<file path="config.mk">
export PLATFORM = asap7
export DESIGN_NAME = eprom_programmer
export DESIGN_NICKNAME = d
export VERILOG_FILES = /design/src/rtl/eprom_programmer.sv
export SDC_FILE = /design/constraint.sdc
export NUM_CORES = 1
export LEC_CHECK = 0
export BUFFER_PORTS_ARGS = -buffer_cell BUFx2_ASAP7_75t_R
export CORE_MARGIN = 2
export CORE_UTILIZATION = 35
export CORNER = BC
export DETAILED_ROUTE_END_ITERATION = 8
export PLACE_DENSITY = 0.62
export SLEW_MARGIN = 20
export SYNTH_ARGS = -nofsm -noshare
export SYNTH_HDL_FRONTEND = slang
export SYNTH_SLANG_ARGS = --single-unit
</file>
<file path="constraint.sdc">
# times in ps, capacitances in fF
create_clock -name clk -period 385 [get_ports clk]
set_input_delay 38.5 -clock clk [delete_from_list [all_inputs] [get_ports clk]]
set_output_delay 38.5 -clock clk [all_outputs]
set_load 10 [all_outputs]
</file>
<file path="src/rtl/eprom_programmer.sv">
// EPROM programmer: accepts read / program / erase+blank-check / blank-check
// commands from a host, sequences the EPROM strobes, verifies programmed words
// with bounded retries and reports a single response per command.
// Every output comes straight from a flop. The combinational process computes
// the next value of every register, and one sequential process loads them all.
module eprom_programmer #(
    parameter int                ADDR_W       = 4,
    parameter int                DATA_W       = 16,
    parameter int                PROG_CYCLES  = 4,
    parameter int                ERASE_CYCLES = 8,
    parameter int                MAX_RETRY    = 3,
    parameter logic [DATA_W-1:0] BLANK        = 16'hFFFF
) (
    input  logic              clk,
    input  logic              rst_n,
    // Host command channel. A command transfers on a rising edge where
    // cmd_valid and cmd_ready are both 1. The response channel uses the same
    // rule with rsp_valid/rsp_ready, and rsp_valid holds until it transfers.
    input  logic              cmd_valid,
    output logic              cmd_ready,
    input  logic [1:0]        cmd_op,
    input  logic [ADDR_W-1:0] cmd_addr,
    input  logic [DATA_W-1:0] cmd_wdata,
    output logic              rsp_valid,
    input  logic              rsp_ready,
    output logic [DATA_W-1:0] rsp_data,
    output logic              rsp_err,
    output logic              busy,
    // EPROM side; mem_data is combinational from mem_addr
    output logic [ADDR_W-1:0] mem_addr,
    output logic              mem_we,
    output logic [DATA_W-1:0] mem_write_data,
    output logic              mem_erase,
    input  logic [DATA_W-1:0] mem_data
);

    localparam logic [1:0] OP_READ  = 2'b00;
    localparam logic [1:0] OP_PROG  = 2'b01;
    localparam logic [1:0] OP_ERASE = 2'b10;

    localparam int CYC_MAX = (PROG_CYCLES > ERASE_CYCLES) ? PROG_CYCLES : ERASE_CYCLES;
    localparam int CNT_W   = $clog2(CYC_MAX + 1);
    localparam int RETRY_W = $clog2(MAX_RETRY + 2);

    localparam logic [CNT_W-1:0]   PROG_LAST  = CNT_W'(PROG_CYCLES - 1);
    localparam logic [CNT_W-1:0]   ERASE_LAST = CNT_W'(ERASE_CYCLES - 1);
    localparam logic [RETRY_W-1:0] RETRY_MAX  = RETRY_W'(MAX_RETRY);
    localparam logic [ADDR_W-1:0]  ADDR_LAST  = '1;
    // Mismatch count saturates at the number of words, 2^ADDR_W
    localparam logic [ADDR_W:0]    BAD_MAX    = {1'b1, {ADDR_W{1'b0}}};

    typedef enum logic [2:0] {
        IDLE, READ, PROG, PVERIFY, ERASE, BCHECK, RESP
    } state_t;

    state_t              r_state,          w_state;
    logic                r_cmd_ready,      w_cmd_ready;
    logic                r_rsp_valid,      w_rsp_valid;
    logic [DATA_W-1:0]   r_rsp_data,       w_rsp_data;
    logic                r_rsp_err,        w_rsp_err;
    logic                r_busy,           w_busy;
    logic [ADDR_W-1:0]   r_mem_addr,       w_mem_addr;
    logic                r_mem_we,         w_mem_we;
    logic [DATA_W-1:0]   r_mem_write_data, w_mem_write_data;
    logic                r_mem_erase,      w_mem_erase;
    logic [DATA_W-1:0]   r_wdata,          w_wdata;   // latched program data
    logic [RETRY_W-1:0]  r_retry,          w_retry;   // pulses after first failed verify
    logic [CNT_W-1:0]    r_cnt,            w_cnt;     // cycles spent in PROG / ERASE
    logic [ADDR_W:0]     r_bad,            w_bad;     // non-blank words seen in sweep

    assign cmd_ready      = r_cmd_ready;
    assign rsp_valid      = r_rsp_valid;
    assign rsp_data       = r_rsp_data;
    assign rsp_err        = r_rsp_err;
    assign busy           = r_busy;
    assign mem_addr       = r_mem_addr;
    assign mem_we         = r_mem_we;
    assign mem_write_data = r_mem_write_data;
    assign mem_erase      = r_mem_erase;

    // Next-state and next-output logic; strobes default low, everything else holds
    always_comb begin
        w_state          = r_state;
        w_cmd_ready      = 1'b0;
        w_rsp_valid      = r_rsp_valid;
        w_rsp_data       = r_rsp_data;
        w_rsp_err        = r_rsp_err;
        w_mem_addr       = r_mem_addr;
        w_mem_we         = 1'b0;
        w_mem_write_data = r_mem_write_data;
        w_mem_erase      = 1'b0;
        w_wdata          = r_wdata;
        w_retry          = r_retry;
        w_cnt            = r_cnt;
        w_bad            = r_bad;

        case (r_state)
            IDLE: begin
                w_cmd_ready = 1'b1;
                if (cmd_valid && r_cmd_ready) begin
                    w_cmd_ready = 1'b0;
                    w_wdata     = cmd_wdata;
                    w_retry     = '0;
                    w_cnt       = '0;
                    w_bad       = '0;
                    case (cmd_op)
                        OP_READ: begin
                            w_state    = READ;
                            w_mem_addr = cmd_addr;
                        end
                        OP_PROG: begin
                            w_state          = PROG;
                            w_mem_addr       = cmd_addr;
                            w_mem_we         = 1'b1;
                            w_mem_write_data = cmd_wdata;
                        end
                        OP_ERASE: begin
                            w_state     = ERASE;
                            w_mem_erase = 1'b1;
                        end
                        default: begin
                            // blank-check only: sweep starts right away
                            w_state    = BCHECK;
                            w_mem_addr = '0;
                        end
                    endcase
                end
            end

            READ: begin
                w_state     = RESP;
                w_rsp_valid = 1'b1;
                w_rsp_data  = mem_data;
                w_rsp_err   = 1'b0;
            end

            PROG: begin
                if (r_cnt == PROG_LAST) begin
                    w_state = PVERIFY;
                    w_cnt   = '0;
                end else begin
                    w_mem_we = 1'b1;
                    w_cnt    = r_cnt + CNT_W'(1);
                end
            end

            PVERIFY: begin
                if (mem_data == r_wdata) begin
                    w_state     = RESP;
                    w_rsp_valid = 1'b1;
                    w_rsp_data  = mem_data;
                    w_rsp_err   = 1'b0;
                end else if (r_retry != RETRY_MAX) begin
                    w_state  = PROG;
                    w_retry  = r_retry + RETRY_W'(1);
                    w_mem_we = 1'b1;
                    w_cnt    = '0;
                end else begin
                    // out of retries: report what the word actually holds
                    w_state     = RESP;
                    w_rsp_valid = 1'b1;
                    w_rsp_data  = mem_data;
                    w_rsp_err   = 1'b1;
                end
            end

            ERASE: begin
                if (r_cnt == ERASE_LAST) begin
                    w_state    = BCHECK;
                    w_mem_addr = '0;
                    w_cnt      = '0;
                end else begin
                    w_mem_erase = 1'b1;
                    w_cnt       = r_cnt + CNT_W'(1);
                end
            end

            BCHECK: begin
                // the sweep always covers every word, even after a mismatch
                if ((mem_data != BLANK) && (r_bad != BAD_MAX)) begin
                    w_bad = r_bad + {{ADDR_W{1'b0}}, 1'b1};
                end
                if (r_mem_addr == ADDR_LAST) begin
                    w_state     = RESP;
                    w_rsp_valid = 1'b1;
                    w_rsp_data  = DATA_W'(w_bad);
                    w_rsp_err   = (w_bad != '0);
                end else begin
                    w_mem_addr = r_mem_addr + ADDR_W'(1);
                end
            end

            RESP: begin
                if (rsp_ready) begin
                    w_state     = IDLE;
                    w_rsp_valid = 1'b0;
                    w_cmd_ready = 1'b1;
                end
            end

            default: begin
                w_state = IDLE;
            end
        endcase

        w_busy = (w_state != IDLE);
    end

    // State and output registers; reset aborts any operation and drops the strobes at once
    always_ff @(posedge clk or negedge rst_n) begin
        if (!rst_n) begin
            r_state          <= IDLE;
            r_cmd_ready      <= 1'b0;
            r_rsp_valid      <= 1'b0;
            r_rsp_data       <= '0;
            r_rsp_err        <= 1'b0;
            r_busy           <= 1'b0;
            r_mem_addr       <= '0;
            r_mem_we         <= 1'b0;
            r_mem_write_data <= '0;
            r_mem_erase      <= 1'b0;
            r_wdata          <= '0;
            r_retry          <= '0;
            r_cnt            <= '0;
            r_bad            <= '0;
        end else begin
            r_state          <= w_state;
            r_cmd_ready      <= w_cmd_ready;
            r_rsp_valid      <= w_rsp_valid;
            r_rsp_data       <= w_rsp_data;
            r_rsp_err        <= w_rsp_err;
            r_busy           <= w_busy;
            r_mem_addr       <= w_mem_addr;
            r_mem_we         <= w_mem_we;
            r_mem_write_data <= w_mem_write_data;
            r_mem_erase      <= w_mem_erase;
            r_wdata          <= w_wdata;
            r_retry          <= w_retry;
            r_cnt            <= w_cnt;
            r_bad            <= w_bad;
        end
    end

endmodule
</file>
<file path="asap7_excerpts/config.mk">
# Excerpt of asap7/config.mk
# The design's config.mk overrides what is set with ?=.
export DONT_USE_CELLS          = *x1p*_ASAP7* *xp*_ASAP7*
export DONT_USE_CELLS          += SDF* ICG*
export MIN_ROUTING_LAYER       ?= M2
export MIN_CLK_ROUTING_LAYER   ?= M4
export MAX_ROUTING_LAYER       ?= M7
</file>
<file path="asap7_excerpts/tech.lef">
# Excerpt of asap7/lef/asap7_tech_1x_201209.lef
LAYER M1
  TYPE ROUTING ;
  DIRECTION VERTICAL ;
  PITCH 0.036 ;
  WIDTH 0.018 ;
END M1
LAYER M2
  TYPE ROUTING ;
  DIRECTION HORIZONTAL ;
  WIDTH 0.018 ;
  PITCH 0.045 0.036 ;
END M2
LAYER M3
  TYPE ROUTING ;
  DIRECTION VERTICAL ;
  PITCH 0.036 ;
  WIDTH 0.018 ;
END M3
LAYER M4
  TYPE ROUTING ;
  DIRECTION HORIZONTAL ;
  PITCH 0.048 ;
  WIDTH 0.024 ;
END M4
LAYER M5
  TYPE ROUTING ;
  DIRECTION VERTICAL ;
  PITCH 0.048 ;
  WIDTH 0.024 ;
END M5
LAYER M6
  TYPE ROUTING ;
  DIRECTION HORIZONTAL ;
  PITCH 0.064 ;
  WIDTH 0.032 ;
END M6
LAYER M7
  TYPE ROUTING ;
  DIRECTION VERTICAL ;
  PITCH 0.064 ;
  WIDTH 0.032 ;
  TYPE ROUTING ;
  DIRECTION VERTICAL ;
END M7
# Excerpt of asap7/lef/asap7sc7p5t_28_R_1x_220121a.lef
SITE asap7sc7p5t
  CLASS CORE ;
  SIZE 0.054 BY 0.270 ;
END asap7sc7p5t
</file>
<file path="asap7_excerpts/setRC.tcl">
# Excerpt of asap7/setRC.tcl
# Resistance in kohm and capacitance in fF, per um of wire. Final timing uses extracted values instead.
set_layer_rc -layer M2 -resistance 4.62311E-02 -capacitance 1.84542E-01
set_layer_rc -layer M3 -resistance 3.63251E-02 -capacitance 1.53955E-01
set_layer_rc -layer M4 -resistance 2.03083E-02 -capacitance 1.89434E-01
set_layer_rc -layer M5 -resistance 1.93005E-02 -capacitance 1.71593E-01
set_layer_rc -layer M6 -resistance 1.18619E-02 -capacitance 1.76146E-01
set_layer_rc -layer M7 -resistance 1.25311E-02 -capacitance 1.47030E-01
set_wire_rc -signal -resistance 3.23151E-02 -capacitance 1.73323E-01
set_wire_rc -clock -resistance 5.13971E-02 -capacitance 1.44549E-01
</file>
<file path="asap7_excerpts/cells.lib">
/* Parts of the Liberty data used for synthesis and timing (excerpt, values as in the source). It
   holds, for a selection of cell families, the type with the most instances after synthesis (run
   1). Some cells of the worst setup path after synthesis (run 1) are included. Some of that path's
   arcs have their delay table, with only the index points near the path's slews and loads. Where
   several tables fit an arc's edges, the slowest sets its delay; tables that set no delay on this
   path are left out. Further tables are examples, with their first few index points only. Units and
   nominal conditions, the same in each file, are given once. Everything else is left out. */
/* asap7/lib/NLDM/asap7sc7p5t_AO_RVT_FF_nldm_211120.lib.gz */
library (asap7sc7p5t_AO_RVT_FF_nldm_211120) {
  delay_model : table_lookup;
  capacitive_load_unit (1,ff);
  leakage_power_unit : "1pW";
  time_unit : "1ps";
  voltage_unit : "1V";
  input_threshold_pct_fall : 50;
  input_threshold_pct_rise : 50;
  nom_temperature : 0;
  nom_voltage : 0.77;
  output_threshold_pct_fall : 50;
  output_threshold_pct_rise : 50;
  slew_lower_threshold_pct_fall : 10;
  slew_lower_threshold_pct_rise : 10;
  slew_upper_threshold_pct_fall : 90;
  slew_upper_threshold_pct_rise : 90;
  operating_conditions (PVT_0P77V_0C) {
    process : 1;
    temperature : 0;
    voltage : 0.77;
  }
  power_lut_template (power_template_7x7_x1) {
    variable_1 : input_transition_time;
    variable_2 : total_output_net_capacitance;
  }
  cell (AO21x1_ASAP7_75t_R) {
    area : 0.08748;
    leakage_power () {
      value : 82.0151;
    }
    pin (Y) {
      direction : output;
      function : "(A1 * A2) + (B)";
      max_capacitance : 46.08;
      internal_power () {
        related_pin : "B";
        when : "(!A1 * !A2)";
        rise_power (power_template_7x7_x1) {
          index_1 ("5, 10, 20");
          index_2 ("0.72, 1.44, 2.88");
          values ( \
            "0.124563, 0.130423, 0.135505", \
            "0.118582, 0.123404, 0.128664", \
            "0.11508, 0.119451, 0.125006" \
          );
        }
      }
    }
    pin (A1) {
      direction : input;
      capacitance : 0.620008;
    }
    pin (A2) {
      direction : input;
      capacitance : 0.634173;
    }
    pin (B) {
      direction : input;
      capacitance : 0.634463;
    }
  }
}
/* asap7/lib/NLDM/asap7sc7p5t_INVBUF_RVT_FF_nldm_220122.lib.gz */
library (asap7sc7p5t_INVBUF_RVT_FF_nldm_211120) {
  lu_table_template (delay_template_7x7_x1) {
    variable_1 : input_net_transition;
    variable_2 : total_output_net_capacitance;
  }
  cell (INVx1_ASAP7_75t_R) {
    area : 0.04374;
    leakage_power () {
      value : 32.6162;
    }
    pin (Y) {
      direction : output;
      function : "!A";
      max_capacitance : 46.08;
      timing () {
        related_pin : "A";
        timing_sense : negative_unate;
        timing_type : combinational;
        cell_rise (delay_template_7x7_x1) {
          index_1 ("5, 10, 20");
          index_2 ("0.72, 1.44, 2.88, 5.76, 11.52, 23.04");
          values ( \
            "5.14806, 7.10554, 10.9386, 18.4988, 33.611, 63.8098", \
            "6.61307, 8.77241, 12.5882, 20.1878, 35.2695, 65.3812", \
            "8.68634, 11.5546, 16.0743, 23.6779, 38.7117, 68.7532" \
          );
        }
        cell_fall (delay_template_7x7_x1) {
          index_1 ("10, 20, 40");
          index_2 ("1.44, 2.88, 5.76");
          values ( \
            "7.93671, 11.3697, 17.9746", \
            "10.1602, 14.3589, 21.2492", \
            "13.0167, 18.6943, 27.2499" \
          );
        }
      }
    }
    pin (A) {
      direction : input;
      capacitance : 0.683716;
    }
  }
}
/* asap7/lib/NLDM/asap7sc7p5t_OA_RVT_FF_nldm_211120.lib.gz */
library (asap7sc7p5t_OA_RVT_FF_nldm_211120) {
  lu_table_template (delay_template_7x7_x1) {
    variable_1 : input_net_transition;
    variable_2 : total_output_net_capacitance;
  }
  cell (OA211x2_ASAP7_75t_R) {
    area : 0.11664;
    pin (Y) {
      direction : output;
      function : "(A1 * B * C) + (A2 * B * C)";
      max_capacitance : 92.16;
      timing () {
        related_pin : "C";
        timing_sense : positive_unate;
        timing_type : combinational;
        when : "(A1 * A2 * B)";
        cell_fall (delay_template_7x7_x1) {
          index_1 ("20, 40");
          index_2 ("1.44, 2.88");
          values ( \
            "31.9513, 34.8739", \
            "39.046, 41.9706" \
          );
        }
      }
    }
    pin (A1) {
      direction : input;
      capacitance : 0.541166;
    }
    pin (A2) {
      direction : input;
      capacitance : 0.570419;
    }
    pin (B) {
      direction : input;
      capacitance : 0.437017;
    }
    pin (C) {
      direction : input;
      capacitance : 0.447261;
    }
  }
}
/* asap7/lib/NLDM/asap7sc7p5t_SIMPLE_RVT_FF_nldm_211120.lib.gz */
library (asap7sc7p5t_SIMPLE_RVT_FF_nldm_250407) {
  lu_table_template (delay_template_7x7) {
    variable_1 : input_net_transition;
    variable_2 : total_output_net_capacitance;
  }
  cell (AND2x2_ASAP7_75t_R) {
    area : 0.08748;
    cell_leakage_power : 91.3895;
    leakage_power () {
      value : 91.3895;
    }
    pin (Y) {
      direction : output;
      function : "(A * B)";
      max_capacitance : 92.16;
    }
    pin (A) {
      direction : input;
      capacitance : 0.565527;
    }
    pin (B) {
      direction : input;
      capacitance : 0.577011;
    }
  }
  cell (AND3x1_ASAP7_75t_R) {
    area : 0.08748;
    pin (Y) {
      direction : output;
      function : "(A * B * C)";
      max_capacitance : 46.08;
      timing () {
        related_pin : "C";
        timing_sense : positive_unate;
        timing_type : combinational;
        cell_rise (delay_template_7x7) {
          index_1 ("10, 20");
          index_2 ("2.88, 5.76");
          values ( \
            "24.8589, 32.8505", \
            "26.0782, 34.0846" \
          );
        }
      }
    }
    pin (A) {
      direction : input;
      capacitance : 0.653322;
    }
    pin (B) {
      direction : input;
      capacitance : 0.612447;
    }
    pin (C) {
      direction : input;
      capacitance : 0.645417;
    }
  }
  cell (AND5x1_ASAP7_75t_R) {
    area : 0.11664;
    pin (Y) {
      direction : output;
      function : "(A * B * C * D * E)";
      max_capacitance : 368.64;
      timing () {
        related_pin : "E";
        timing_sense : positive_unate;
        timing_type : combinational;
        cell_rise (delay_template_7x7) {
          index_1 ("40, 80");
          index_2 ("5.76, 11.52, 23.04");
          values ( \
            "46.409, 62.3741, 92.8587", \
            "48.3382, 64.4848, 95.0437" \
          );
        }
      }
    }
    pin (A) {
      direction : input;
      capacitance : 0.565781;
    }
    pin (B) {
      direction : input;
      capacitance : 0.521039;
    }
    pin (C) {
      direction : input;
      capacitance : 0.519626;
    }
    pin (D) {
      direction : input;
      capacitance : 0.519304;
    }
    pin (E) {
      direction : input;
      capacitance : 0.560405;
    }
  }
}
/* asap7/lib/NLDM/asap7sc7p5t_SEQ_RVT_FF_nldm_220123.lib */
library (asap7sc7p5t_SEQ_RVT_FF_nldm_220123) {
  lu_table_template (delay_template_7x7) {
    variable_1 : input_net_transition;
    variable_2 : total_output_net_capacitance;
  }
  power_lut_template (passive_power_template_7x1) {
    variable_1 : input_transition_time;
  }
  cell (DFFASRHQNx1_ASAP7_75t_R) {
    area : 0.37908;
    leakage_power () {
      value : 190.671;
    }
    pin (QN) {
      direction : output;
      function : "IQN";
      max_capacitance : 46.08;
      timing () {
        related_pin : "CLK";
        timing_sense : non_unate;
        timing_type : rising_edge;
        cell_fall (delay_template_7x7) {
          index_1 ("5, 10, 20");
          index_2 ("0.72, 1.44");
          values ( \
            "36.5224, 40.4407", \
            "38.0546, 41.9779", \
            "40.8568, 44.7739" \
          );
        }
      }
    }
    pin (CLK) {
      direction : input;
      capacitance : 0.503152;
      internal_power () {
        when : "(!D * !RESETN * !SETN * !QN)";
        rise_power (passive_power_template_7x1) {
          index_1 ("5, 10, 20");
          values ( \
            "0.3345, 0.32966, 0.324972" \
          );
        }
      }
    }
    pin (D) {
      direction : input;
      capacitance : 0.623429;
    }
    pin (RESETN) {
      direction : input;
      capacitance : 0.802909;
    }
    pin (SETN) {
      direction : input;
      capacitance : 1.16446;
    }
    ff (IQN,IQNN) {
      clear : "!SETN";
      clocked_on : "CLK";
      next_state : "!D";
      preset : "!RESETN";
    }
  }
}
</file>
== After elaboration in Yosys (flattened, before gate mapping) ==
Index checks and enable logic that the tools add are counted.

* Flip-flop bits (word level): 73
* Input port bits: 42
* Word-level logic and storage cells: 116

* Add/subtract/negate cells: 4
* Equal/unequal tests: 24
* Mux-type cells: 53
* Reduce and logical (&&, ||, !) cells: 21

{| class="wikitable"
|+ Operators by type and width
! kind !! count
|-
| $mux W16 || 3
|-
| $pmux W16 S3 || 1
|-
| $mux W4 || 8
|-
| $mux W3 || 10
|-
| $pmux W3 S7 || 1
|-
| $eq A16 B16 Y1 || 1
|-
| $mux W1 || 16
|-
| $ne A16 B16 Y1 const B || 1
|-
| $ne A2 B2 Y1 const B || 8
|-
| $pmux W4 S4 || 1
|-
| $mux W5 || 3
|-
| $pmux W4 S3 || 1
|-
| $reduce_and A4 Y1 || 3
|-
| $pmux W5 S2 || 1
|-
| $eq A3 B3 Y1 const B || 3
|-
| $pmux W3 S3 || 1
|-
| $reduce_bool A3 Y1 || 3
|-
| $add A4 B1 Y4 const B || 2
|-
| $pmux W4 S2 || 1
|-
| $reduce_bool A4 Y1 || 2
|-
| $eq A3 B2 Y1 const B || 2
|-
| $pmux W1 S3 || 2
|-
| $pmux W3 S2 || 1
|-
| $reduce_and A3 Y1 || 2
|-
| 21 further kinds || 25
|}

== Longest topological paths before layout ==
Gate-level depths: netlist (run 1).

* Depth in word-level cells: 7
* Mapped depth: 9

== Least setup slack after synthesis (run 1) ==
OpenSTA, ideal clock, no wires.

* Kind: flip-flop to flip-flop
* Start point: register r_cmd_ready (netlist: cmd_ready)
* End point: register r_mem_we (netlist: mem_we)
* Setup time: 14.7 ps
* Arrival time: 204.7 ps
* Required time: 370.3 ps
* Setup slack: 165.6 ps
* Cell stages (with the launch flop): 7
* Path through: DFFASRHQNx1 -> INVx1 -> AND5x1 -> AND3x1 -> INVx1 -> OA211x2 -> INVx1

* Cells in the longest elaborated chain, start to end: 3

{| class="wikitable"
|+ RTL lines
! what !! line !! text
|-
| start, declared || 57 || <nowiki>logic r_cmd_ready, w_cmd_ready;</nowiki>
|-
| start signal, assigned || 228 || <nowiki>r_cmd_ready <= w_cmd_ready;</nowiki>
|-
| $logic_and A1 B1 Y1 || 100 || <nowiki>if (cmd_valid && r_cmd_ready) begin</nowiki>
|-
| $mux W1 || 100 ||
|-
| $pmux W1 S3 || 97 || <nowiki>case (r_state)</nowiki>
|-
| named net w_mem_we || 63 || <nowiki>logic r_mem_we, w_mem_we;</nowiki>
|-
| end signal, assigned || 234 || <nowiki>r_mem_we <= w_mem_we;</nowiki>
|-
| end, declared || 63 ||
|}

The timed path passes the listed nets, and every way through them passes these cells.
A chain may end at the register's enable or synchronous reset.

== Worst setup path after layout (run 1) ==
* Start point: register r_state[2]
* End point: register r_rsp_data[4] (netlist: rsp_data[4])

* Cells in the longest elaborated chain, start to end: 3
* Elaborated cells between the ends (all ways): 8
* Those cells by class: 5 x eq/ne; 1 x mux; 2 x reduce/logical

{| class="wikitable"
|+ RTL lines
! what !! line !! text
|-
| start, declared || 56 || <nowiki>state_t r_state, w_state;</nowiki>
|-
| start signal, assigned || 227 || <nowiki>r_state <= w_state;</nowiki>
|-
| $eq A3 B2 Y1 (tied with other cells) || 97 ||
|-
| $ne A3 B3 Y1 (no line) (tied with other cells) || n/a ||
|-
| $reduce_and A3 Y1 (no line) || n/a ||
|-
| end signal, assigned || 230 || <nowiki>r_rsp_data <= w_rsp_data;</nowiki>
|-
| end, declared || 59 || <nowiki>logic [DATA_W-1:0] r_rsp_data, w_rsp_data;</nowiki>
|}

Several ways; a longest one is shown, not always the timed one.

== Cells and area after synthesis (run 1), for the excerpt's cell types ==
{| class="wikitable"
|+ Cells by type
! cell !! count !! area (um^2)
|-
| DFFASRHQNx1 || 73 || 27.673
|-
| AO21x1 || 70 || 6.124
|-
| INVx1 || 63 || 2.756
|-
| AND2x2 || 26 || 2.274
|-
| AND3x1 || 12 || 1.050
|-
| AND5x1 || 5 || 0.583
|-
| OA211x2 || 5 || 0.583
|-
| other types (31) || 153 || 17.073
|-
| all cells || 407 || 58.116
|}

== Cell delays on the worst setup path before layout (run 1) ==
OpenSTA, ideal clock, no wires.

* Kind: flip-flop to flip-flop
* Launch clock arrival: 0.0 ps

{| class="wikitable"
|+ Arcs
! cell !! timing arc !! edges !! input slew (ps) !! fanout !! load capacitance (fF) !! cell delay (ps)
|-
| DFFASRHQNx1 || CLK -> QN || rise -> fall || 0.0 || 1 || 0.68 || 34.8
|-
| INVx1 || A -> Y || fall -> rise || 14.1 || 4 || 12.10 || 38.2
|-
| AND5x1 || E -> Y || rise -> rise || 73.2 || 2 || 1.22 || 35.3
|-
| AND3x1 || C -> Y || rise -> rise || 16.0 || 9 || 5.34 || 32.4
|-
| INVx1 || A -> Y || rise -> fall || 35.4 || 8 || 4.94 || 23.5
|-
| OA211x2 || C -> Y || fall -> fall || 30.8 || 1 || 0.68 || 34.3
|-
| INVx1 || A -> Y || fall -> rise || 9.5 || 1 || 0.62 || 6.2
|}

* Arrival time: 204.7 ps
* Required time: 370.3 ps
* Setup slack: 165.6 ps

==> results of run 1 <==
## timing repair
action | in CTS | in global routing
hold endpoints to repair | 0 | 3
endpoints found under the setup margin | 0 | 0
hold buffers | 0 | 3
## worst min path at each step
stage	start	to	slack, ps	cells after the start
after floorplan	rst_n	busy	22	0
after global placement	rsp_err	rsp_err	40	1
after detailed placement	rsp_err	rsp_err	40	1
after CTS	cmd_wdata[14]	r_wdata[14]	0.6	2
after global routing	cmd_wdata[15]	r_wdata[15]	0.2	2
final	cmd_wdata[1]	r_wdata[1]	2	2
## worst max-delay path: stages, from the launching register on
cell	delay (ps)
DFFASRHQNx1	70
INVx1	31
OR3x1	33
OR2x2	20
AO21x2	37
NAND2x1	57
OA21x2	30
## stage by stage
| step | cell area [um^2] | util | setup slack (ps) | hold slack [ps] |
|---|---|---|---|---|
| 4_1_cts | 70.6 | 0.435 | 90.3 | 0.616 |
| 3_3_place_gp | 68.7 | 0.423 | 97.9 | 40.0 |
| 6_report | 70.9 | 0.436 | 86.4 | 2.45 |
| 5_1_grt | 70.9 | 0.436 | 76.7 | 0.202 |
| 2_1_floorplan | 61.3 | - | 166 | 21.6 |
| 3_5_place_dp | 68.7 | 0.423 | 94.3 | 40.2 |
## sequential cells by signal (all words and copies together), names as in the netlist, 3 cells and up
register	count
r_wdata	16
r_state	3
mem_write_data	16
r_bad	5
mem_addr	4
r_cnt	4
rsp_data	16
r_retry	3
## placed cells by master, fill, tap and decap left out, types with 4 or more instances in the layout
cell type     n
OA211x2       5
AO21x1       70
AND5x1        5
OAI21x1       5
BUFx4         9
NAND2x1       7
XOR2x2       19
AND4x1       19
OA21x2       13
OR2x2         6
DFFASRHQNx1  73
TIEHIx1      73
AND2x2       26
NOR2x1       24
OR3x1         8
AND3x1       12
INVx1        63
AO22x1        4
AO32x1        5
AO221x1       4
BUFx2        86
## power by group
| part | internal (mW) | leakage, nW | total (mW) | switching (mW) |
|---|---|---|---|---|
| sequential | 0.461 | 8.20 | 0.560 | 0.0993 |
| combinational | 0.370 | 23.4 | 0.945 | 0.575 |
| clock | 0.115 | 1.65 | 0.227 | 0.112 |
| total | 0.946 | 33.2 | 1.73 | 0.786 |
## logic make-up (layout without fill, tap and decap cells)
| group | after synthesis | in the layout | synth area share |
|---|---|---|---|
| AOI/OAI and AO/OA | 118 | 118 | 0.206 |
| xor gates and xnor gates | 20 | 20 | 0.0552 |
| buffers and inverters | 82 | 169 | 0.0773 |
| DFF | 73 | 73 | 0.476 |
| other | 1 | 73 | 0.000753 |
| and+or+nand+nor | 113 | 113 | 0.185 |
## area by class of cell
cell class | instances | area [um^2]
tie cells | 73 | 3.19
multi-input cells | 251 | 25.9
repair buffers | 89 | 6.53
clock inverters | 4 | 0.365
inverters | 64 | 2.83
flip-flops and latches | 73 | 27.7
clock buffers | 12 | 1.62
fillers | 862 | 91.5
well taps | 94 | 2.74
## layer usage
layer,up-vias,wire length (um)
M3,284,578
M1,1613,-
M5,0,112
M6,0,0
M4,62,146
M2,2389,533
M7,-,0
==> results.cfg, run 1 <==
[yosys]
synthTopCellsByArea = DFFASRHQNx1 48%, AO21x1 11%, XOR2x2 5.2%, INVx1 4.7%, AND2x2 3.9%
yosysWarningCount = 1
synthFlopType = DFFASRHQNx1
async_flop_share = 1.00
yosys-top-cells-count = 73 x DFFASRHQNx1, 70 x AO21x1, 63 x INVx1
avgSynthCellArea_um2 = 0.143
netlist.area_leader.share = 0.476
synth_seq_cells = 73
synth_cells = 407
yosysSeqAreaShare = 0.476
synth_cell_types = 38
syn_area_um2 = 58.1
yosysMostFrequentCell = DFFASRHQNx1
yosys.area.top_type = DFFASRHQNx1

[layout]
antenna-diode-count = 0
stdcell_count = 660
areaGrowthSynthToFinish_pct = 21.9
drive_gt1_frac = 0.325
nNetsFinal = 603

[global_routing]
use_m2 = 0.134
grt_pass1_vias = 3954
grt_use_total = 0.0584
m4_usage = 0.0205
grt_max_degree = 54
grt_pass1_wl_um = 2120
busiest_layer = M2
use_m3 = 0.0995
grt_remaining_overflow = 0

[worst_setup_path]
worstPathArrival_ps = 333
crit_start = r_state[2]
cp-start-kind = flop
worstReg2RegEnd = rsp_data[4]
critPathMaxFanout = 20
end_kind = flop
crit_type = reg -> reg
cp.required_ps = 420
worstSetupEndpoint = rsp_data[4]
r2r_cells = 6
r2r_setup_slack_ps = 86
regToRegStartpoint = r_state[2]

[drt]
first_pass_iters = 3
ant_nets = 0
drt-total-wl_um = 1370
vias = 4348
drcViolationCount = 0
via_per_inst = 6.59
wl_per_cell_um = 2.08
drt_first_iter_violations = 107

[floorplan]
core_um2 = 162
floorplan.initialDensity = 0.358
die_h_um = 16.9
num_rows = 47
die_w_um = 16.9
die_area_um2 = 285
ios = 84

[sta]
period_needed_ps = 299
finalHoldViolCount = 0
tightestPinTransition_ps = 197
maxSlewViolCount = 0
rsz0062_at_grt = no
relSlewSlack = 0.384
fmaxAchievable_mhz = 3350
setup_violations = 0
finalClockSkew_ps = 3.07
finalSetupTns_ps = 0
fin_crit_sh = 0.776

[placed_design]
io_buffer_count = 83
hpwl_um = 1050
place_congestion = 0.572
dp.cells = 641

[cts]
cts_setup_buffers = 0
htree_levels = 3
cts_root_buf = BUFx4
cts_sinks = 73
cts_buffers = 9
path_clk_slew_ps = 19
cts_buffer_depth = 2
clock_latency_ps = 48
cts_tree = done
cts_repair_resize_count = 0

[power]
vdd.ir_drop.worst_mv = 3.38
power_mw = 1.73
powerDensity_mw_per_mm2 = 24400
leakagePower_nw = 33.2

[hold_path]
hp-class = in -> reg

[run_status]
status = finished, final reports clean

[run]
cap_viol_max_count = 0
(Power assumes the default switching activity.)
==> run 2: changes to the inputs <==
--- a/config.mk
+++ b/config.mk
@@ -5,12 +5,13 @@
 export SDC_FILE = /design/constraint.sdc
 export NUM_CORES = 1
 export LEC_CHECK = 0
+export ABC_AREA = 1
 export BUFFER_PORTS_ARGS = -buffer_cell BUFx2_ASAP7_75t_R
 export CORE_MARGIN = 2
 export CORE_UTILIZATION = 35
 export CORNER = BC
 export DETAILED_ROUTE_END_ITERATION = 8
-export PLACE_DENSITY = 0.62
+export PLACE_DENSITY = 0.64
 export SLEW_MARGIN = 20
 export SYNTH_ARGS = -nofsm -noshare
 export SYNTH_HDL_FRONTEND = slang
==> constraint.sdc (replaced) <==
# times in ps, capacitances in fF
create_clock -name clk -period 260 [get_ports clk]
set_input_delay 26 -clock clk [delete_from_list [all_inputs] [get_ports clk]]
set_output_delay 26 -clock clk [all_outputs]
set_load 10 [all_outputs]
==> run 2 against run 1 <==
Net effect:
- first-iteration DRC count shrank 28%
- critical path depth grew 3
- synthesized area grew 9.5%
- die area grew 7.2%
- final cell count grew 19%
- global-route usage shrank 0.28 points
- power grew 59%
- fmax grew 22%
- via count grew 6.6%
- register-to-register slack lost 72 ps
- sequential share of layout area shrank 4.6 points
- worst setup slack lost 72 ps
==> results.cfg, run 2 <==
[drt]
vias = 4635
ant_nets = 0
drcViolationCount = 0
wl_per_cell_um = 1.74
drt-total-wl_um = 1370
first_pass_iters = 4
drt_first_iter_violations = 77
via_per_inst = 5.91

[sta]
finalClockSkew_ps = 4.36
maxSlewViolCount = 0
tightestPinTransition_ps = 100
finalHoldViolCount = 0
fmaxAchievable_mhz = 4070
fin_crit_sh = 0.944
finalSetupTns_ps = 0
period_needed_ps = 245
relSlewSlack = 0.687
rsz0062_at_grt = no
setup_violations = 0
whs_ps = 2.79

[placed_design]
place_congestion = 0.561
hpwl_um = 1090
io_buffer_count = 83

[layout]
most-common-layout-cells = 123 x BUFx2, 85 x INVx1, 73 x DFFASRHQNx1, 73 x TIEHIx1, 70 x NOR2x1
nNetsFinal = 723
antenna-diode-count = 0
fillers = 921
drive_gt1_frac = 0.310
final_common_cell = BUFx2
areaGrowthSynthToFinish_pct = 26.4

[power]
leakagePower_nw = 39.5
internal-power_mw = 1.38
swShare = 0.497
seq_power_share = 0.305
vdd.ir_drop.worst_mv = 5.66
power_switching_mw = 1.37
powerDensity_mw_per_mm2 = 34200
clkPwrFrac = 0.105
p_comb_frac = 0.590

[yosys]
synthTopCellsByArea = DFFASRHQNx1 43%, NOR2x1 9.6%, NAND2x1 6.5%, AO21x1 6.0%, INVx1 5.8%
yosys-top-cells-count = 85 x INVx1, 73 x DFFASRHQNx1, 70 x NOR2x1
synth_cell_types = 32
async_flop_share = 1.00
yosys.area.top_type = DFFASRHQNx1
synth_seq_cells = 73
yosysSeqAreaShare = 0.435
netlist.area_leader.share = 0.435
synthFlopType = DFFASRHQNx1
yosysWarningCount = 1
yosysMostFrequentCell = INVx1
synth_cells = 480
syn_area_um2 = 63.6
avgSynthCellArea_um2 = 0.133

[worst_setup_path]
cpMostUsedCell = AND3x1
end_kind = flop
cp.required_ps = 304
worstPathCellList = NOR2x2 -> NAND2x1 -> BUFx3 -> INVx2 -> AND3x1 -> INVx1 -> AND3x1 -> NOR2x1 -> AO21x1
cp_slowest_stage_delay_ps = 61
worstPathArrival_ps = 289
critPathMaxFanout = 22
cp-start-kind = flop
crit_type = reg -> reg
critPathSlowestCell = DFFASRHQNx1

[cts]
clock_latency_ps = 50
cts_buffer_depth = 2
cts_tree = done
path_clk_slew_ps = 20
cts_buffers = 9
cts_sinks = 73
cts_root_buf = BUFx4
cts_repair_resize_count = 0
cts_setup_buffers = 0
htree_levels = 3

[floorplan]
floorplan.initialDensity = 0.359
die_area_um2 = 306
num_rows = 49
die_w_um = 17.5
die_h_um = 17.5
core_um2 = 177
ios = 84

[global_routing]
grt_pass1_vias = 4541
grt_max_degree = 47
grt_pass1_wl_um = 2190
grt_use_total = 0.0556
grt_remaining_overflow = 0

[hold_path]
hp-class = in -> reg

[run]
cap_viol_max_count = 0

[run_status]
status = finished, final reports clean
==> run 2: path summary, 6_finish.rpt <==
kind	start	end	slack (ps)	depth (start not counted)
max	r_state[2]	mem_addr[1]	15	9
min	cmd_op[1]	mem_erase	3	3
max reg2reg	r_state[2]	mem_addr[1]	15	9
min reg2reg	r_retry[2]	r_retry[2]	37	1
max in group asynchronous	rst_n	mem_we	174	4
min in group asynchronous	rst_n	r_state[2]	11	3
==> run 2: layer usage <==
layer	track usage	share of wire	vias to the layer above	wire length [um]
M1	-	-	1828	-
M2	0.118	0.38	2509	513
M3	0.109	0.48	228	656
M4	0.0165	0.077	70	105
M5	0.0288	0.067	0	91
M6	0	0	0	0
M7	0	0	-	0
==> run 2: what timing repair did <==
item	CTS	global route
setup endpoints to repair	0	0
hold endpoints to repair	65	3
hold buffers	38	2
==> run 2: metrics by stage <==
stage,total power [mW],setup slack (ps),std cells,area (um^2),util
floorplan,2.20,32.3,552,66.8,-
global route,2.85,5.74,784,80.4,0.454
finish,2.75,14.5,784,80.4,0.454
detailed placement,2.47,20.2,728,75.5,0.426
global placement,2.45,24.8,728,75.5,0.426
CTS,2.77,15.8,782,80.3,0.453
==> run 2: cell families (layout without fill, tap and decap cells) <==
kind of cell / Yosys count / in the layout / share of synthesized area
xor+xnor: 20 / 20 / 0.0504
buf+inv: 105 / 239 / 0.0846
compound gates: 108 / 108 / 0.178
simple gates: 173 / 173 / 0.251
other cells: 1 / 73 / 0.000687
flops: 73 / 73 / 0.435
==> run 2: power groups by stage <==
stage / combinational (mW) / clock (mW) / sequential, mW
floorplan: 1.37 / 0 / 0.832
global placement: 1.60 / 0 / 0.850
detailed placement: 1.62 / 0 / 0.853
CTS: 1.63 / 0.292 / 0.840
global route: 1.69 / 0.304 / 0.852
finish: 1.62 / 0.288 / 0.838
==> run 2: worst max-delay path, delay by kind of cell, from the launching register on <==
kind,cells,cell delay [ps]
AND/OR/NAND/NOR,5,102
flip-flops,1,61
buffers and inverters,3,57
AO/OA/AOI/OAI,1,17
==> run 2: area by class of cell <==
cell class                      count  area [um^2]  share of cell area
Sequential cell                    73         27.7               0.344
Timing Repair Buffer              132         9.99               0.124
Multi-Input combinational cell    301         30.5               0.380
Inverter                           91         4.13              0.0513
Clock inverter                      7         1.12              0.0140
Clock buffer                        9        0.919              0.0114
Tap cell                           98         2.86              0.0355
Tie cell                           73         3.19              0.0397
==> run 3: changes to the inputs <==
--- a/config.mk
+++ b/config.mk
@@ -5,7 +5,6 @@
 export SDC_FILE = /design/constraint.sdc
 export NUM_CORES = 1
 export LEC_CHECK = 0
-export ABC_AREA = 1
 export BUFFER_PORTS_ARGS = -buffer_cell BUFx2_ASAP7_75t_R
 export CORE_MARGIN = 2
 export CORE_UTILIZATION = 35
==> run 3 against run 2 <==
Net effect:
- core utilization shrank 0.28 points
- hold slack worse by 0.86 ps
- flip-flop and latch count stayed put
- global-route usage grew 0.30 points
==> results.cfg, run 3 (synthesis gave the netlist of run 1 again) <==
[sta]
fmaxAchievable_mhz = 4310
finalClockSkew_ps = 3.62
fin_ws_ps = 28.1
setup_violations = 0
finalHoldViolCount = 0
whs_ps = 1.93
period_needed_ps = 232
relSlewSlack = 0.537
maxSlewViolCount = 0
tightestPinTransition_ps = 148
finalSetupTns_ps = 0
fin_crit_sh = 0.892
rsz0062_at_grt = no

[worst_setup_path]
regToRegStartpoint = r_state[0]
critPathSlowestCell = DFFASRHQNx1
crit_type = reg -> reg
end_kind = flop
worstPathCellList = OR3x1 -> OR2x2 -> AO21x2 -> NAND2x1 -> OA21x2
cp.required_ps = 294
crit_start = r_state[0]
cp_slowest_stage_delay_ps = 68
worstPathArrival_ps = 266
cp-start-kind = flop
critPathMaxFanout = 17

[cts]
cts_tree = done
clock_latency_ps = 48
cts_sinks = 73
hold_buffers = 21
cts_buffers = 9
cts_buffer_depth = 2
path_clk_slew_ps = 19
cts_repair_resize_count = 0
htree_levels = 3
cts_root_buf = BUFx4
cts_setup_buffers = 0

[layout]
areaGrowthSynthToFinish_pct = 26.0
most-common-layout-cells = 112 x BUFx2, 73 x DFFASRHQNx1, 73 x TIEHIx1
multiInputGateArea_um2 = 25.9
fin_area_um2 = 73.2
final_common_cell = BUFx2
nNetsFinal = 635
finish.utilization = 0.451
antenna-diode-count = 0
drive_gt1_frac = 0.361
seq_area_um2 = 27.7
fillers = 834

[drt]
via_per_inst = 6.31
drt_first_iter_violations = 136
vias = 4366
ant_nets = 0
drt-total-wl_um = 1370
drcViolationCount = 0
wl_per_cell_um = 1.97
first_pass_iters = 4

[power]
leakagePower_nw = 34.8
powerDensity_mw_per_mm2 = 34600
vdd.ir_drop.worst_mv = 5.75

[hold_path]
hp-class = in -> reg
hp-start = mem_data[13]

[global_routing]
grt_pass1_vias = 4154
grt_use_total = 0.0586
grt_remaining_overflow = 0
grt_pass1_wl_um = 2160
grt_max_degree = 43

[placed_design]
place_congestion = 0.551
pre_cts_ws_ps = 31.7
io_buffer_count = 83
placed_cell_area_um2 = 69.2
hpwl_um = 1070

[floorplan]
die_h_um = 16.9
num_rows = 47
die_area_um2 = 285
die_w_um = 16.9
ios = 84
core_um2 = 162
floorplan.initialDensity = 0.358

[run_status]
status = finished, final reports clean

[run]
cap_viol_max_count = 0
==> run 3: cell count changes in the layout (fill, tap and decap cells not counted), moves of 9 or more <==
cell,delta
NAND2x1,-40
INVx1,-22
AOI21x1,-10
OAI21x1,-26
AND4x1,+18
XNOR2x2,-9
BUFx2,-11
XOR2x2,+9
AO21x1,+26
NOR2x1,-46
==> run 3: routing by layer <==
layer,global-route usage,routed length (um),vias to the layer above
M4,0.0202,128,60
M5,0.0287,91,2
M2,0.128,518,2365
M1,-,-,1677
M3,0.111,628,262
M6,0,0,0
M7,0,0,-
==> run 3: path summary, 6_finish.rpt <==
kind | to | slack (ps) | cells past startpoint
worst max-delay path | rsp_data[4] | 28 | 5
worst min-delay path | rsp_data[13] | 2 | 3
worst max register to register | rsp_data[4] | 28 | 5
worst min register to register | rsp_err | 41 | 1
max in group asynchronous | mem_write_data[1] | 189 | 2
min in group asynchronous | r_cnt[2] | 4 | 1
==> run 3: power by group <==
| group | leakage, nW | switching (mW) | internal [mW] |
|---|---|---|---|
| Clock | 1.31 | 0.173 | 0.118 |
| Combinational | 25.3 | 0.861 | 0.563 |
| Sequential | 8.20 | 0.140 | 0.681 |
==> run 3: final cells by class <==
type | count | share of cell area
Clock inverter | 6 | 0.0109
Multi-Input combinational cell | 251 | 0.354
Tie cell | 73 | 0.0436
Clock buffer | 10 | 0.0149
Tap cell | 94 | 0.0374
Timing Repair Buffer | 121 | 0.123
Sequential cell | 73 | 0.378
Inverter | 64 | 0.0386
==> run 3: critical path, delay by kind of cell (launching register included) <==
kind	cells	cell delay [ps]
compound gates	2	50
simple gates	3	96
flops	1	68
==> run 3: per-stage QoR <==
| stage | instances | power, mW |
|---|---|---|
| floorplan | 479 | 2.01 |
| global placement | 647 | 2.24 |
| detailed placement | 647 | 2.25 |
| CTS | 684 | 2.55 |
| global route | 692 | 2.63 |
| finish | 692 | 2.54 |
